--- src/rtl/tt_mux_pkg.sv ---
// Shared widths, bus field offsets and controller state type for the project mux.
// Everything that touches iw/ow words imports this package.
package tt_mux_pkg;

  localparam int IW_W = 18;
  localparam int OW_W = 24;

  localparam int IW_CLK     = 0;
  localparam int IW_RST_N   = 1;
  localparam int IW_UI_LSB  = 2;
  localparam int IW_UIO_LSB = 10;

  localparam int OW_UO_LSB  = 0;
  localparam int OW_UIO_LSB = 8;
  localparam int OW_OE_LSB  = 16;

  typedef enum logic [1:0] {
    OFF    = 2'd0,
    SETTLE = 2'd1,
    ON     = 2'd2
  } mux_state_t;

  function automatic logic [IW_W-1:0] pack_iw(input logic [7:0] uio_in,
                                              input logic [7:0] ui_in,
                                              input logic       rst_n,
                                              input logic       clk);
    return {uio_in, ui_in, rst_n, clk};
  endfunction

endpackage

--- src/rtl/tt_mux_if.sv ---
// Project-side bus between the mux controller (master) and the wrapper array (slave).
// No valid/ready: ena is one-hot or zero, and iw is all-zero (projects held in reset) unless a project is live.
interface tt_mux_if #(
  parameter int NUM_PROJ = 16
);
  import tt_mux_pkg::*;

  logic [IW_W-1:0]          iw;
  logic [NUM_PROJ-1:0]      ena;
  logic [NUM_PROJ*OW_W-1:0] ow_all;

  modport master (output iw, output ena, input ow_all);
  modport slave  (input iw, input ena, output ow_all);

endinterface

--- src/rtl/tt_sync_edge.sv ---
// Two-flop synchroniser for an asynchronous pad level, with an optional
// rising-edge pulse taken from a third flop behind the synchronised value.
module tt_sync_edge #(
  parameter bit EDGE_EN = 1'b0
) (
  input  logic clk,
  input  logic rst,
  input  logic d,
  output logic q,
  output logic rise
);

  logic s1;
  logic s2;
  logic s3;

  always_ff @(posedge clk) begin
    if (rst) begin
      s1 <= 1'b0;
      s2 <= 1'b0;
      s3 <= 1'b0;
    end else begin
      s1 <= d;
      s2 <= s1;
      s3 <= EDGE_EN ? s2 : 1'b0;
    end
  end

  assign q    = s2;
  assign rise = EDGE_EN ? (s2 & ~s3) : 1'b0;

endmodule

--- src/rtl/tt_mux_ctrl.sv ---
// Project selection and enable sequencer: fans pad inputs onto iw, enables one
// wrapper after a settle window, and returns the selected wrapper's outputs to the pads.
module tt_mux_ctrl
  import tt_mux_pkg::*;
#(
  parameter int NUM_PROJ   = 16,
  parameter int SEL_W      = 4,
  parameter int SETTLE_CYC = 8
) (
  input  logic             clk,
  input  logic             rst,
  input  logic             ctrl_sel_rst,
  input  logic             ctrl_sel_inc,
  input  logic             ctrl_ena,
  input  logic             pad_clk,
  input  logic             pad_rst_n,
  input  logic [7:0]       pad_ui_in,
  input  logic [7:0]       pad_uio_in,
  tt_mux_if.master         proj,
  output logic [7:0]       pad_uo_out,
  output logic [7:0]       pad_uio_out,
  output logic [7:0]       pad_uio_oe,
  output logic [SEL_W-1:0] sel,
  output mux_state_t       state_dbg
);

  localparam int                CNT_W    = (SETTLE_CYC > 1) ? $clog2(SETTLE_CYC) : 1;
  localparam logic [CNT_W-1:0]  CNT_LOAD = CNT_W'(SETTLE_CYC - 1);
  localparam logic [SEL_W-1:0]  SEL_LAST = SEL_W'(NUM_PROJ - 1);

  logic sel_rst_s;
  logic ena_s;
  logic inc_s;
  logic inc_rise;
  logic sel_rst_rise_unused;
  logic ena_rise_unused;

  tt_sync_edge #(.EDGE_EN(1'b0)) u_sync_sel_rst (
    .clk (clk), .rst (rst), .d (ctrl_sel_rst), .q (sel_rst_s), .rise (sel_rst_rise_unused)
  );

  tt_sync_edge #(.EDGE_EN(1'b1)) u_sync_sel_inc (
    .clk (clk), .rst (rst), .d (ctrl_sel_inc), .q (inc_s), .rise (inc_rise)
  );

  tt_sync_edge #(.EDGE_EN(1'b0)) u_sync_ena (
    .clk (clk), .rst (rst), .d (ctrl_ena), .q (ena_s), .rise (ena_rise_unused)
  );

  mux_state_t           state_q;
  mux_state_t           state_nx;
  logic [CNT_W-1:0]     cnt_q;
  logic [CNT_W-1:0]     cnt_nx;
  logic [SEL_W-1:0]     sel_q;
  logic [SEL_W-1:0]     sel_nx;
  logic                 sel_chg;
  logic [NUM_PROJ-1:0]  ena_q;
  logic [NUM_PROJ-1:0]  ena_nx;
  logic [OW_W-1:0]      ow_sel;
  logic [OW_W-1:0]      pad_word_q;
  logic                 live;

  // sel_rst has priority, so an inc edge that coincides with it is dropped.
  always_comb begin
    sel_nx = sel_q;
    if (sel_rst_s) begin
      sel_nx = '0;
    end else if (inc_rise) begin
      sel_nx = (sel_q == SEL_LAST) ? '0 : sel_q + 1'b1;
    end
  end

  // Treat the inc edge itself as the selection change so the enable drops on
  // the same edge sel moves, never leaving the old bit high beside the new one.
  assign sel_chg = sel_rst_s | inc_rise;

  always_comb begin
    state_nx = state_q;
    cnt_nx   = cnt_q;
    unique case (state_q)
      OFF: begin
        if (ena_s && !sel_rst_s) begin
          state_nx = SETTLE;
          cnt_nx   = CNT_LOAD;
        end
      end
      SETTLE: begin
        if (!ena_s || sel_chg) begin
          state_nx = OFF;
          cnt_nx   = '0;
        end else if (cnt_q == '0) begin
          state_nx = ON;
        end else begin
          cnt_nx = cnt_q - 1'b1;
        end
      end
      ON: begin
        if (!ena_s || sel_chg) begin
          state_nx = OFF;
        end
      end
      default: begin
        state_nx = OFF;
        cnt_nx   = '0;
      end
    endcase
  end

  always_comb begin
    ena_nx = '0;
    for (int k = 0; k < NUM_PROJ; k++) begin
      ena_nx[k] = (state_nx == ON) && (sel_nx == SEL_W'(k));
    end
  end

  always_comb begin
    ow_sel = '0;
    for (int k = 0; k < NUM_PROJ; k++) begin
      if (sel_q == SEL_W'(k)) begin
        ow_sel = proj.ow_all[k*OW_W +: OW_W];
      end
    end
  end

  always_ff @(posedge clk) begin
    if (rst) begin
      state_q    <= OFF;
      cnt_q      <= '0;
      sel_q      <= '0;
      ena_q      <= '0;
      pad_word_q <= '0;
    end else begin
      state_q    <= state_nx;
      cnt_q      <= cnt_nx;
      sel_q      <= sel_nx;
      ena_q      <= ena_nx;
      // Zero on the leaving edge too, so uio_oe never outlives the enable.
      pad_word_q <= (state_q == ON && state_nx == ON) ? ow_sel : '0;
    end
  end

  assign live      = (state_q == ON);
  assign proj.iw   = live ? pack_iw(pad_uio_in, pad_ui_in, pad_rst_n, pad_clk) : '0;
  assign proj.ena  = ena_q;

  assign pad_uo_out  = pad_word_q[OW_UO_LSB  +: 8];
  assign pad_uio_out = pad_word_q[OW_UIO_LSB +: 8];
  assign pad_uio_oe  = pad_word_q[OW_OE_LSB  +: 8];

  assign sel       = sel_q;
  assign state_dbg = state_q;

endmodule

--- src/flat_wrapper.sv ---
// flat-port wrapper written by rule: the top's interface ports become plain ports
module tt_mux_ctrl_flat import tt_mux_pkg::*;
#(
  parameter int NUM_PROJ   = 16,
  parameter int SEL_W      = 4,
  parameter int SETTLE_CYC = 8
)
  (clk, rst, ctrl_sel_rst, ctrl_sel_inc, ctrl_ena, pad_clk, pad_rst_n, pad_ui_in, pad_uio_in, pad_uo_out, pad_uio_out, pad_uio_oe, sel, state_dbg, proj_iw, proj_ena, proj_ow_all);
  tt_mux_if #(.NUM_PROJ(NUM_PROJ)) proj_i ();
  input  logic clk;
  input  logic rst;
  input  logic ctrl_sel_rst;
  input  logic ctrl_sel_inc;
  input  logic ctrl_ena;
  input  logic pad_clk;
  input  logic pad_rst_n;
  input  logic [7:0] pad_ui_in;
  input  logic [7:0] pad_uio_in;
  output logic [7:0] pad_uo_out;
  output logic [7:0] pad_uio_out;
  output logic [7:0] pad_uio_oe;
  output logic [SEL_W-1:0] sel;
  output mux_state_t state_dbg;
  output wire logic [$bits(proj_i.iw)-1:0] proj_iw;
  output wire logic [$bits(proj_i.ena)-1:0] proj_ena;
  input wire logic [$bits(proj_i.ow_all)-1:0] proj_ow_all;
  assign proj_iw = proj_i.iw;
  assign proj_ena = proj_i.ena;
  assign proj_i.ow_all = proj_ow_all;
  tt_mux_ctrl #(.NUM_PROJ(NUM_PROJ), .SEL_W(SEL_W), .SETTLE_CYC(SETTLE_CYC)) u_core (.clk(clk), .rst(rst), .ctrl_sel_rst(ctrl_sel_rst), .ctrl_sel_inc(ctrl_sel_inc), .ctrl_ena(ctrl_ena), .pad_clk(pad_clk), .pad_rst_n(pad_rst_n), .pad_ui_in(pad_ui_in), .pad_uio_in(pad_uio_in), .proj(proj_i), .pad_uo_out(pad_uo_out), .pad_uio_out(pad_uio_out), .pad_uio_oe(pad_uio_oe), .sel(sel), .state_dbg(state_dbg));
endmodule
--- config.mk ---
export PLATFORM = ihp-sg13g2
export DESIGN_NAME = tt_mux_ctrl_flat
export DESIGN_NICKNAME = d
export VERILOG_FILES = /design/src/rtl/tt_mux_pkg.sv /design/src/rtl/tt_mux_if.sv /design/src/rtl/tt_sync_edge.sv /design/src/rtl/tt_mux_ctrl.sv /design/src/flat_wrapper.sv
export SDC_FILE = /design/constraint.sdc
export NUM_CORES = 1
export LEC_CHECK = 0
export ABC_CLOCK_PERIOD_IN_PS = 1300
export BUFFER_PORTS_ARGS = -buffer_cell sg13g2_buf_2
export CAP_MARGIN = 40
export CORE_UTILIZATION = 45
export DETAILED_ROUTE_END_ITERATION = 10
export PLACE_DENSITY = 0.9
export SKIP_CTS_REPAIR_TIMING = 1
export SYNTH_ARGS = -nofsm -noshare
export SYNTH_HDL_FRONTEND = slang
export SYNTH_SLANG_ARGS = --single-unit
--- constraint.sdc ---
create_clock -name clk -period 1.3 [get_ports clk]
set_input_delay 0.195 -clock clk [delete_from_list [all_inputs] [get_ports clk]]
set_output_delay 0.195 -clock clk [all_outputs]
set_load 0.05 [all_outputs]
# Yosys cells after proc, flatten, opt, wreduce, memory -nomap -nowiden
# Index checks and enable logic that the tools add are counted.
# totals
register_bits	56
latchBits	0
ramBits	0
mem_bits_ro	0
in_bits	407
n_memories	0
# classes
n_addsub	2
mul	0
div_mod_pow	0
n_lt_le_gt_ge	0
n_eq_ne	35
shifts	0
mux	29
bitwise	5
reduce_logical	27
# ops
operator	count
24-bit two-way mux	16
4-bit == test, second input constant	16
4-bit by 3-bit == test with 1-bit output, second input constant	8
1-bit logical AND	18
18-bit two-way mux	1
4-bit by 2-bit == test with 1-bit output, second input constant	4
4-bit two-way mux	3
3-bit two-way mux	3
3-bit one-hot mux with 3 select lines	1
4-bit by 1-bit == test with 1-bit output, second input constant	2
4-bit logical NOT	2
2-bit two-way mux	4
2-bit one-hot mux with 3 select lines	1
4-bit by 1-bit adder with 4-bit output, second input constant	1
2-bit == test, second input constant	2
3-bit logical NOT	1
3-bit by 2-bit != test with 1-bit output, second input constant	1
1-bit NOT	3
3-bit AND reduction	1
3-bit by 1-bit subtractor with 3-bit output, second input constant	1
2-bit by 1-bit == test with 1-bit output, second input constant	1
1-bit logical NOT	2
2-bit logical NOT	1
2-bit by 1-bit != test with 1-bit output, second input constant	1
4 further kinds	4

# Depth between registers and ports, before layout
# Gate-level depths: netlist (run 1).
# depth
ltp_word	17
depth_mapped	8

# Cells and area by module
# From an unflattened synthesis (run 1), not the netlist that was laid out.
# hier_totals
hier_cells	780
hier_area_um2	10406.5
# by_module_without_submodules
mod	instances	cells_per_inst	area_each_um2	seq_area_each_um2
tt_mux_ctrl	1	758	9932.9	2400.5
tt_sync_edge (u_core.u_sync_ena ...)	2	7	137.9	98.0
tt_sync_edge (u_core.u_sync_sel_inc)	1	8	197.8	147.0

# Worst setup path before layout (run 1)
# No wires, ideal clock.
# synth_timing
path_kind	flip-flop to flip-flop
startpoint	reg u_core.sel_q[2] (netlist: u_core.sel[2])
endpoint	reg u_core.pad_word_q[3]
setup_ns	0.127
arrival_ns	1.173
slack_ns	0.000
path_stages_with_launch	9
n_path_buf	3
path_cell_list	dfrbpq_1 -> buf_4 -> buf_8 -> buf_2 -> mux2_1 -> nand2_1 -> nand4_1 -> a221oi_1 -> a21oi_1
# synth_between
elab_chain_cells	17
elab_cells_between_ends	32
classes_between	15 x eq/ne; 16 x mux; 1 x reduce/logical
# synth_rtl
item	line	rtl
start: declaration	tt_mux_ctrl.sv:54	logic [SEL_W-1:0] sel_q;
start signal: assignment	tt_mux_ctrl.sv:135	sel_q <= sel_nx;
4-bit logical NOT	tt_mux_ctrl.sv:119	if (sel_q == SEL_W'(k)) begin
24-bit two-way mux (15 in series)	tt_mux_ctrl.sv:119	
24-bit two-way mux (*)	tt_mux_ctrl.sv:119	
end signal: assignment	tt_mux_ctrl.sv:138	pad_word_q <= (state_q == ON && state_nx == ON) ? ow_sel : '0;
end: declaration	tt_mux_ctrl.sv:60	logic [OW_W-1:0] pad_word_q;
# Every way passes the cells marked *; elsewhere a longest branch is shown, timed or not.
# A chain may end at the register's enable or synchronous reset.

# Worst setup path after layout (run 1)
# layout_timing
startpoint	reg u_core.sel_q[0] (netlist: u_core.sel[0])
endpoint	reg u_core.pad_word_q[13]
# Same word-level chain as after synthesis.

==> flow_metrics.py, run 1 <==
metrics = {
    "status": {
        "run_status": "finished, violations left",
        "violations_in_the_final_reports": "setup timing",
    },
    "timing": {
        "setup-tns-final_ps": -79.8,
        "fin_ws_ps": -79.8,
        "rsz0062_at_grt": "yes",
        "setup-violations-final": 1,
        "fmaxAchievable_mhz": 725,
        "max-slew-margin-rel": 0.867,
        "layout_worst_path_cycle_share": 1.06,
        "hold_ws_ps": 165,
        "final.min_clock_period_ps": 1380,
        "final-hold-violation-count": 0,
        "drv_slew": 0,
        "pins_over_their_fanout_limit": 0,
        "actual_slew_at_the_worst_max_slew_pin_ps": 333,
        "finClkSkew_ps": 8.79,
    },
    "drt": {
        "detail_route.wirelength_um": 51200,
        "postRouteAntennaNets": 0,
        "routed_wire_length_per_instance_um": 36.5,
        "detailedRoute.firstPassIterationCount": 5,
        "num_vias": 9119,
        "drt_drc_violations_left": 0,
        "detail_route.iter0.violations": 1161,
        "post_drt_via_cell_ratio": 6.50,
    },
    "yosys": {
        "yosys.area.top_type_share": 0.265,
        "dominantRegCellSynth": "dfrbpq_1",
        "post_syn_area_per_cell_um2": 13.4,
        "netlist_top_cells_count": "nand3_1, a22oi_1, a21oi_1",
        "post-synth-top-area-cell": "dfrbpq_1",
        "yosys_register_bits": 56,
        "yosys_warnings": 1,
        "synth.cell_area_um2": 10400,
        "ys_types": 38,
        "synthMostInstantiatedCell": "nand3_1",
        "synth.yosys.seq_area_share": 0.265,
        "netlist_instances": 773,
        "synth_area_leaders": "dfrbpq_1, mux2_1, a22oi_1",
    },
    "global_route": {
        "antenna_violations_before_repair": 0,
        "grt_pass1_vias": 8314,
        "grt_use_total": 0.182,
        "global_route.overflow_total": 0,
        "wire_length_of_the_first_global_routing_pass_um": 68900,
        "grt_start_max_net_pins": 9,
    },
    "floorplanning": {
        "top_level_ports": 471,
        "coreArea_um2": 22300,
        "chipHeight_um": 187,
        "die_w_um": 187,
        "initial_core_util": 0.464,
        "placementRows": 39,
        "tap_cells": 0,
        "design.die.area_um2": 34800,
    },
    "place": {
        "final_hpwl_from_detailed_placement_um": 43900,
        "placedInstanceArea_um2": 15500,
        "gp_congestion": 0.682,
        "place.detailed.instances": 1372,
        "port_buffers": 470,
    },
    "clock_tree": {
        "clk_root_buffer_cell": "buf_8",
        "cts_made_buffers": 9,
        "clkSlewWorstSetupHoldPaths_ps": 40,
        "clock_path_buffers": 2,
        "worstSkewPairLatency_ps": 180,
        "htree_num_levels": 3,
        "cts.sink_count": 56,
        "cts_tree": "done",
    },
    "final_layout": {
        "num-nets-final": 1806,
        "area_growth_pct": 55.6,
        "fin_cells": 1404,
        "antenna-diode-count": 0,
        "finish.instance_area_um2": 16100,
        "share_of_post_route_cells_with_drive_strength_above_1": 0.421,
    },
    "worst_hold_path": {
        "hold_path_depth": 2,
        "min-delay-path-class": "in2reg",
        "worstHoldEndpoint": "u_core.u_sync_sel_inc.s1",
        "min_from": "ctrl_sel_inc",
    },
    "setup_path": {
        "setup.reg_to_reg.worst_slack_ps": -80,
        "timing.critical_path.required_ps": 1350,
        "crit_path_max_fanout": 8,
        "r2r-end": "u_core.pad_word_q[13]",
        "setup.worst_path.end_class": "flop",
        "r2r_cells": 7,
        "crit_type": "reg2reg",
        "critical_path.startpoint_type": "flop",
        "crit_startpoint": "u_core.sel[0]",
        "cp.arrival_ps": 1430,
        "timing.rr.start": "u_core.sel[0]",
    },
    "power": {
        "ir_worst_vdd_mv": 8.88,
        "power.density_cell_area_nw_per_um2": 268,
        "total_leakage_power_uw": 0.511,
        "power_total_uw": 4320,
    },
    "flow_run": {
        "timing.max_cap.violations": 0,
    },
}
## logic make-up (layout without fill, tap and decap cells)
group,Yosys count,after routing,share of synthesized area
xor+xnor,1,1,0.00140
buf+inv,104,680,0.107
flops,56,56,0.265
mux,56,56,0.112
simple gates,320,320,0.277
compound gates,235,235,0.237
other cells,1,56,0.000701
## flip-flops by register name, summed over array words and instances (netlist names)
| signal | cells |
|---|---|
| u_core.state_dbg | 2 |
| u_core.u_sync_ena.q | 1 |
| u_core.u_sync_sel_inc.q | 1 |
| u_core.pad_word_q | 24 |
| u_core.u_sync_sel_rst.s1 | 1 |
| u_core.u_sync_sel_inc.s3 | 1 |
| u_core.u_sync_sel_inc.s1 | 1 |
| u_core.u_sync_sel_rst.q | 1 |
| u_core.cnt_q | 3 |
| u_core.u_sync_ena.s1 | 1 |
| u_core.sel | 4 |
| u_core.proj.ena | 16 |
## cell type report
class | instances | area (µm²)
sequential | 56 | 2750
clock buffer | 16 | 263
tie | 56 | 406
inverter | 20 | 120
timing repair buffer | 644 | 6020
multi-input combinational | 612 | 6540
fill | 1071 | 6180
## worst max path at each step
stage	end	slack, ps	depth (start not counted)
final	u_core.pad_word_q[13]	-80	7
after global routing	u_core.pad_word_q[13]	-100	7
after CTS	u_core.pad_word_q[1]	-170	8
after detailed placement	u_core.pad_word_q[1]	-130	8
after global placement	u_core.pad_word_q[22]	-4	8
after floorplan	u_core.pad_word_q[10]	20	7
## where the power goes
part / switching [µW] / internal (µW)
Sequential: 9.17 / 2350
Clock: 481 / 572
Combinational: 392 / 512
Total: 882 / 3430
## stage by stage
stage	setup WS [ps]	utilization
finish	-79.8	0.723
floorplan	24.0	-
global route	-101	0.723
detailed placement	-125	0.695
CTS	-168	0.707
global placement	-4.27	0.694
## routing by layer
metal,wire length (µm),up-vias,track usage
Metal4,6290,51,0.0200
Metal5,276,-,0.000410
Metal3,22000,847,0.279
Metal2,22700,4141,0.449
Metal1,-,4080,-
## worst max-delay path, stage by stage (launching register included)
cell and delay, ps:
dfrbpq_2 210, buf_1 130, inv_2 160, buf_1 170, a21oi_1 100, a221oi_1 210, o21ai_1 140, a21oi_1 120
## layout by cell type (no fill, tap or decap), types with 2 or more instances in the layout
cell type  count
a21oi_1       76
nand4_1        5
nor4_2         4
nor2b_2        8
nand2_1       41
nor2b_1       35
a21o_1         7
dfrbpq_2       4
o21ai_1       44
nor3_1        14
a221oi_1      25
buf_8         25
and2_2         5
dfrbpq_1      52
or2_1          2
buf_2        510
inv_2          6
nor2_1        43
inv_1         14
a22oi_1       81
nor2_2         5
mux4_1         7
buf_1        107
nand3_1       88
nor4_1         9
and2_1        37
buf_4         17
mux2_1        49
tiehi         56
nand2b_1      11
and3_1         7
Note: power is estimated with default switching activity, not from simulation.
==> run 2: changes to the inputs <==
--- a/config.mk
+++ b/config.mk
@@ -8,10 +8,12 @@
 export ABC_CLOCK_PERIOD_IN_PS = 1300
 export BUFFER_PORTS_ARGS = -buffer_cell sg13g2_buf_2
 export CAP_MARGIN = 40
+export CORE_ASPECT_RATIO = 0.75
 export CORE_UTILIZATION = 45
 export DETAILED_ROUTE_END_ITERATION = 10
 export PLACE_DENSITY = 0.9
 export SKIP_CTS_REPAIR_TIMING = 1
+export SLEW_MARGIN = 20
 export SYNTH_ARGS = -nofsm -noshare
 export SYNTH_HDL_FRONTEND = slang
 export SYNTH_SLANG_ARGS = --single-unit
==> run 2 against run 1 <==
The flow now finishes without violations. Register-to-register slack improved by 120 ps. Routed wire length fell by 4.0%. Hold slack worse by 2.2 ps. Sequential cell count unchanged. Final area fell by 1.5%. Sequential share of layout area is 0.26 points higher. Global-route usage fell by 0.32 points. Die area grew 0.32%. Non-clock buffer count decreased by 21. Clock power about the same. Combinational power decreased by 2%. Setup slack better by 120 ps.
==> flow_metrics.py, run 2 (synthesis gave the netlist of run 1 again) <==
metrics = {
    "floorplanning": {
        "coreArea_um2": 22500,
        "tap_cells": 0,
        "top_level_ports": 471,
        "design.die.area_um2": 35000,
        "die_w_um": 210,
        "placementRows": 34,
        "chipHeight_um": 166,
        "initial_core_util": 0.461,
    },
    "clock_tree": {
        "htree_num_levels": 3,
        "cts.sink_count": 56,
        "cts_tree": "done",
        "clkSlewWorstSetupHoldPaths_ps": 40,
        "cts_made_buffers": 9,
        "clock_path_buffers": 2,
        "clk_root_buffer_cell": "buf_8",
        "worstSkewPairLatency_ps": 180,
    },
    "power": {
        "power_total_uw": 4290,
        "ir_worst_vdd_mv": 2.98,
        "total_leakage_power_uw": 0.521,
        "power.density_cell_area_nw_per_um2": 271,
    },
    "setup_path": {
        "timing.rr.start": "u_core.sel[1]",
        "r2r_cells": 7,
        "crit_type": "reg2reg",
        "timing.critical_path.required_ps": 1360,
        "setup.reg_to_reg.worst_slack_ps": 40,
        "cp.arrival_ps": 1320,
        "r2r-end": "u_core.pad_word_q[0]",
        "critical_path.startpoint_type": "flop",
        "crit_startpoint": "u_core.sel[1]",
        "crit_path_max_fanout": 7,
        "setup.worst_path.end_class": "flop",
    },
    "global_route": {
        "grt_start_max_net_pins": 9,
        "antenna_violations_before_repair": 0,
        "grt_pass1_vias": 8351,
        "global_route.overflow_total": 0,
        "grt_use_total": 0.179,
        "wire_length_of_the_first_global_routing_pass_um": 68500,
    },
    "final_layout": {
        "fin_util": 0.706,
        "fin_cells": 1383,
        "antenna-diode-count": 0,
        "share_of_post_route_cells_with_drive_strength_above_1": 0.424,
        "final_cell_mix": "buf_2, buf_1, nand3_1, a22oi_1, a21oi_1",
        "top_register": "u_core.pad_word_q",
        "final_common_cell": "buf_2",
        "num-nets-final": 1785,
        "area_growth_pct": 53.3,
        "number_of_flip_flops_under_the_largest_register_name": 24,
    },
    "worst_hold_path": {
        "hold_path_depth": 2,
        "min_from": "ctrl_sel_inc",
        "worstHoldEndpoint": "u_core.u_sync_sel_inc.s1",
        "min-delay-path-class": "in2reg",
    },
    "timing": {
        "setup-violations-final": 0,
        "layout_worst_path_cycle_share": 0.968,
        "pins_over_their_fanout_limit": 0,
        "hold_ws_ps": 163,
        "final-hold-violation-count": 0,
        "finClkSkew_ps": 6.99,
        "max-slew-margin-rel": 0.891,
        "drv_slew": 0,
        "rsz0062_at_grt": "yes",
        "setup-tns-final_ps": 0,
        "final.min_clock_period_ps": 1260,
        "actual_slew_at_the_worst_max_slew_pin_ps": 273,
        "fmaxAchievable_mhz": 795,
    },
    "drt": {
        "post_drt_via_cell_ratio": 6.39,
        "detailedRoute.firstPassIterationCount": 5,
        "postRouteAntennaNets": 0,
        "drt_drc_violations_left": 0,
        "detail_route.iter0.violations": 953,
        "routed_wire_length_per_instance_um": 35.6,
        "num_vias": 8831,
        "detail_route.wirelength_um": 49200,
    },
    "place": {
        "gp_congestion": 0.661,
        "final_hpwl_from_detailed_placement_um": 42900,
        "port_buffers": 470,
        "place.detailed.instances": 1360,
    },
    "status": {
        "run_status": "completed",
    },
    "flow_run": {
        "timing.max_cap.violations": 0,
    },
}
run 2: cell types whose count changed in the layout (fill, tap and decap cells not counted), sizes merged:
cell,before,now
buf,660,639
run 2: how the worst max path moves through the flow:
stage | cells after the start | to
floorplan | 7 | u_core.pad_word_q[10]
global placement | 7 | u_core.pad_word_q[0]
detailed placement | 7 | u_core.pad_word_q[0]
CTS | 7 | u_core.pad_word_q[0]
global route | 8 | u_core.pad_word_q[2]
finish | 7 | u_core.pad_word_q[0]
run 2: final cells by class:
cell class	instances	area, µm²
timing repair buffer	623	5770
sequential	56	2750
multi-input combinational	612	6560
inverter	20	120
tie	56	406
fill	1158	6590
clock buffer	16	263
run 2: layer usage:
metal | vias up | wire length (µm) | track usage | part of all wire
Metal1 | 4032 | - | - | -
Metal2 | 4074 | 22100 | 0.428 | 0.45
Metal3 | 675 | 21800 | 0.286 | 0.44
Metal4 | 50 | 4820 | 0.0175 | 0.098
Metal5 | - | 412 | 0.00158 | 0.0084
run 2: where the power goes:
group / internal, µW / total (µW) / switching [µW]
sequential: 2350 / 2360 / 8.27
combinational: 504 / 888 / 383
clock: 572 / 1050 / 477
run 2: metrics by stage:
| stage | setup WS, ps | area [µm²] |
|---|---|---|
| 2_1_floorplan | 24.0 | 10800 |
| 3_3_place_gp | -52.2 | 15400 |
| 3_5_place_dp | -70.0 | 15400 |
| 4_1_cts | -90.3 | 15700 |
| 5_1_grt | -45.6 | 15900 |
| 6_report | 42.2 | 15900 |
run 2: worst max-delay path, stage by stage (launching register included):
cell and delay (ps):
dfrbpq_2 240, buf_1 140, nor2b_2 190, buf_2 160, a22oi_1 120, o21ai_1 150
nand2_1 80, a21oi_1 60
==> run 3: changes to the inputs <==
--- a/config.mk
+++ b/config.mk
@@ -8,10 +8,12 @@
 export ABC_CLOCK_PERIOD_IN_PS = 1300
 export BUFFER_PORTS_ARGS = -buffer_cell sg13g2_buf_2
 export CAP_MARGIN = 40
+export CELL_PAD_IN_SITES_DETAIL_PLACEMENT = 0
+export CELL_PAD_IN_SITES_GLOBAL_PLACEMENT = 1
 export CORE_ASPECT_RATIO = 0.75
-export CORE_UTILIZATION = 45
+export CORE_UTILIZATION = 31
 export DETAILED_ROUTE_END_ITERATION = 10
-export PLACE_DENSITY = 0.9
+export PLACE_DENSITY = 0.89
 export SKIP_CTS_REPAIR_TIMING = 1
 export SLEW_MARGIN = 20
 export SYNTH_ARGS = -nofsm -noshare
==> run 3 against run 2 <==
Hold slack worse by 4.5 ps. Total power up 0.53%. Clock skew up 1.1 ps. Critical path depth up 1. Critical endpoint is now u_core.pad_word_q[18]. Largest cell class unchanged. Highest routed layer unchanged.
==> flow_metrics.py, run 3 (synthesis gave the netlist of run 1 again) <==
metrics = {
    "floorplanning": {
        "initial_core_util": 0.317,
        "design.die.area_um2": 47500,
        "tap_cells": 0,
        "die_w_um": 246,
        "top_level_ports": 471,
        "placementRows": 41,
        "chipHeight_um": 193,
        "coreArea_um2": 32700,
    },
    "power": {
        "total_leakage_power_uw": 1.13,
        "power.density_cell_area_nw_per_um2": 269,
        "power.internal_uw": 3440,
        "ir_worst_vdd_mv": 5.54,
        "net-switching-power_uw": 878,
        "pwr-share-clk": 0.244,
        "p_seq_frac": 0.546,
        "power.share.switching": 0.203,
        "power.share.combinational": 0.210,
    },
    "drt": {
        "detailedRoute.firstPassIterationCount": 5,
        "post_drt_via_cell_ratio": 6.07,
        "postRouteAntennaNets": 0,
        "detail_route.wirelength_um": 51800,
        "routed_wire_length_per_instance_um": 37.2,
        "num_vias": 8452,
        "detail_route.iter0.violations": 678,
        "drt_drc_violations_left": 0,
    },
    "worst_hold_path": {
        "min_from": "ctrl_sel_inc",
        "worstHoldEndpoint": "u_core.u_sync_sel_inc.s1",
        "hold_path_depth": 2,
        "min-delay-path-class": "in2reg",
    },
    "setup_path": {
        "r2r_cells": 8,
        "cp.arrival_ps": 1310,
        "critical_path.startpoint_type": "flop",
        "setup.worst_path.end_class": "flop",
        "crit_type": "reg2reg",
        "timing.rr.start": "u_core.sel[0]",
        "timing.critical_path.required_ps": 1360,
        "crit_path_max_fanout": 8,
        "r2r-end": "u_core.pad_word_q[18]",
        "setup.reg_to_reg.worst_slack_ps": 40,
    },
    "final_layout": {
        "antenna-diode-count": 0,
        "number_of_flip_flops_under_the_largest_register_name": 24,
        "share_of_post_route_cells_with_drive_strength_above_1": 0.429,
        "top_register": "u_core.pad_word_q",
        "multi_input_comb_area_um2": 6530,
        "fill_cells": 2064,
        "fin_util": 0.492,
        "ff_latch_area_um2": 2750,
        "final_common_cell": "buf_2",
        "final_cell_mix": "buf_2, nand3_1, buf_1, a22oi_1, a21oi_1",
        "num-nets-final": 1794,
        "area_growth_pct": 55.3,
    },
    "clock_tree": {
        "clkSlewWorstSetupHoldPaths_ps": 30,
        "clock_path_buffers": 2,
        "cts_tree": "done",
        "cts.sink_count": 56,
        "htree_num_levels": 3,
        "clk_root_buffer_cell": "buf_8",
        "worstSkewPairLatency_ps": 190,
        "cts_made_buffers": 9,
    },
    "place": {
        "gp_congestion": 0.634,
        "port_buffers": 470,
        "final_hpwl_from_detailed_placement_um": 45200,
    },
    "timing": {
        "setup-violations-final": 0,
        "final-hold-violation-count": 0,
        "fmaxAchievable_mhz": 797,
        "final.min_clock_period_ps": 1260,
        "max-slew-margin-rel": 0.886,
        "rsz0062_at_grt": "yes",
        "setup-tns-final_ps": 0,
        "pins_over_their_fanout_limit": 0,
        "drv_slew": 0,
        "finClkSkew_ps": 8.05,
        "actual_slew_at_the_worst_max_slew_pin_ps": 286,
        "layout_worst_path_cycle_share": 0.966,
    },
    "global_route": {
        "grt_start_max_net_pins": 9,
        "wire_length_of_the_first_global_routing_pass_um": 70300,
        "antenna_violations_before_repair": 0,
        "grt_use_total": 0.138,
        "grt_pass1_vias": 8493,
        "global_route.overflow_total": 0,
    },
    "status": {
        "run_status": "completed",
    },
    "flow_run": {
        "timing.max_cap.violations": 0,
    },
}
==> run 3: cell count changes in the layout (fill, tap and decap cells not counted), sizes merged <==
cell / previous run / this run
buf: 639 / 648
==> run 3: how the worst max path moves through the flow <==
stage	from	to	slack [ps]	cells past startpoint
final	u_core.sel[0]	u_core.pad_word_q[18]	40	8
after global routing	u_core.sel[0]	u_core.pad_word_q[23]	-40	8
after CTS	u_core.state_dbg[1]	proj_iw[12]	-60	6
after detailed placement	u_core.sel[1]	u_core.pad_word_q[9]	-10	7
after global placement	u_core.sel[2]	u_core.pad_word_q[1]	20	6
after floorplan	u_core.sel[1]	u_core.pad_word_q[10]	20	7
==> run 3: power by group through the flow <==
stage          Combinational (µW)  Clock (µW)  Sequential (µW)
2_1_floorplan                 330           0             2380
3_3_place_gp                  869           0             2380
3_5_place_dp                  879           0             2380
4_1_cts                       882        1090             2350
5_1_grt                       971        1130             2350
6_report                      909        1050             2360
==> run 3: metrics by stage <==
stage	hold slack [ps]	cells	power, µW	setup WS [ps]	instance area [µm²]
floorplan	246	828	2710	24.0	10800
global placement	248	1369	3250	15.1	15600
detailed placement	248	1369	3260	-9.82	15600
CTS	140	1385	4320	-64.2	15800
global route	121	1392	4460	-36.8	16100
finish	158	1392	4320	44.6	16100
==> run 3: critical path, cell delays in order, from the launching register on <==
cell and delay, ps:
dfrbpq_2 210, buf_8 90, buf_2 100, nor2_1 180, buf_1 200, nand3_1 110
nand2_1 50, a22oi_1 90, a21oi_1 90
==> run 3: area by class of cell <==
type	instances	share of cell area
multi-input combinational	612	0.406
timing repair buffer	632	0.373
sequential	56	0.171
tie	56	0.0253
clock buffer	16	0.0164
inverter	20	0.00779
==> run 3: routing by layer <==
metal	global-route usage	wire length, µm	up-vias
Metal5	0.00137	243	-
Metal4	0.00331	2630	16
Metal3	0.234	24400	395
Metal2	0.322	24600	3993
Metal1	-	-	4048
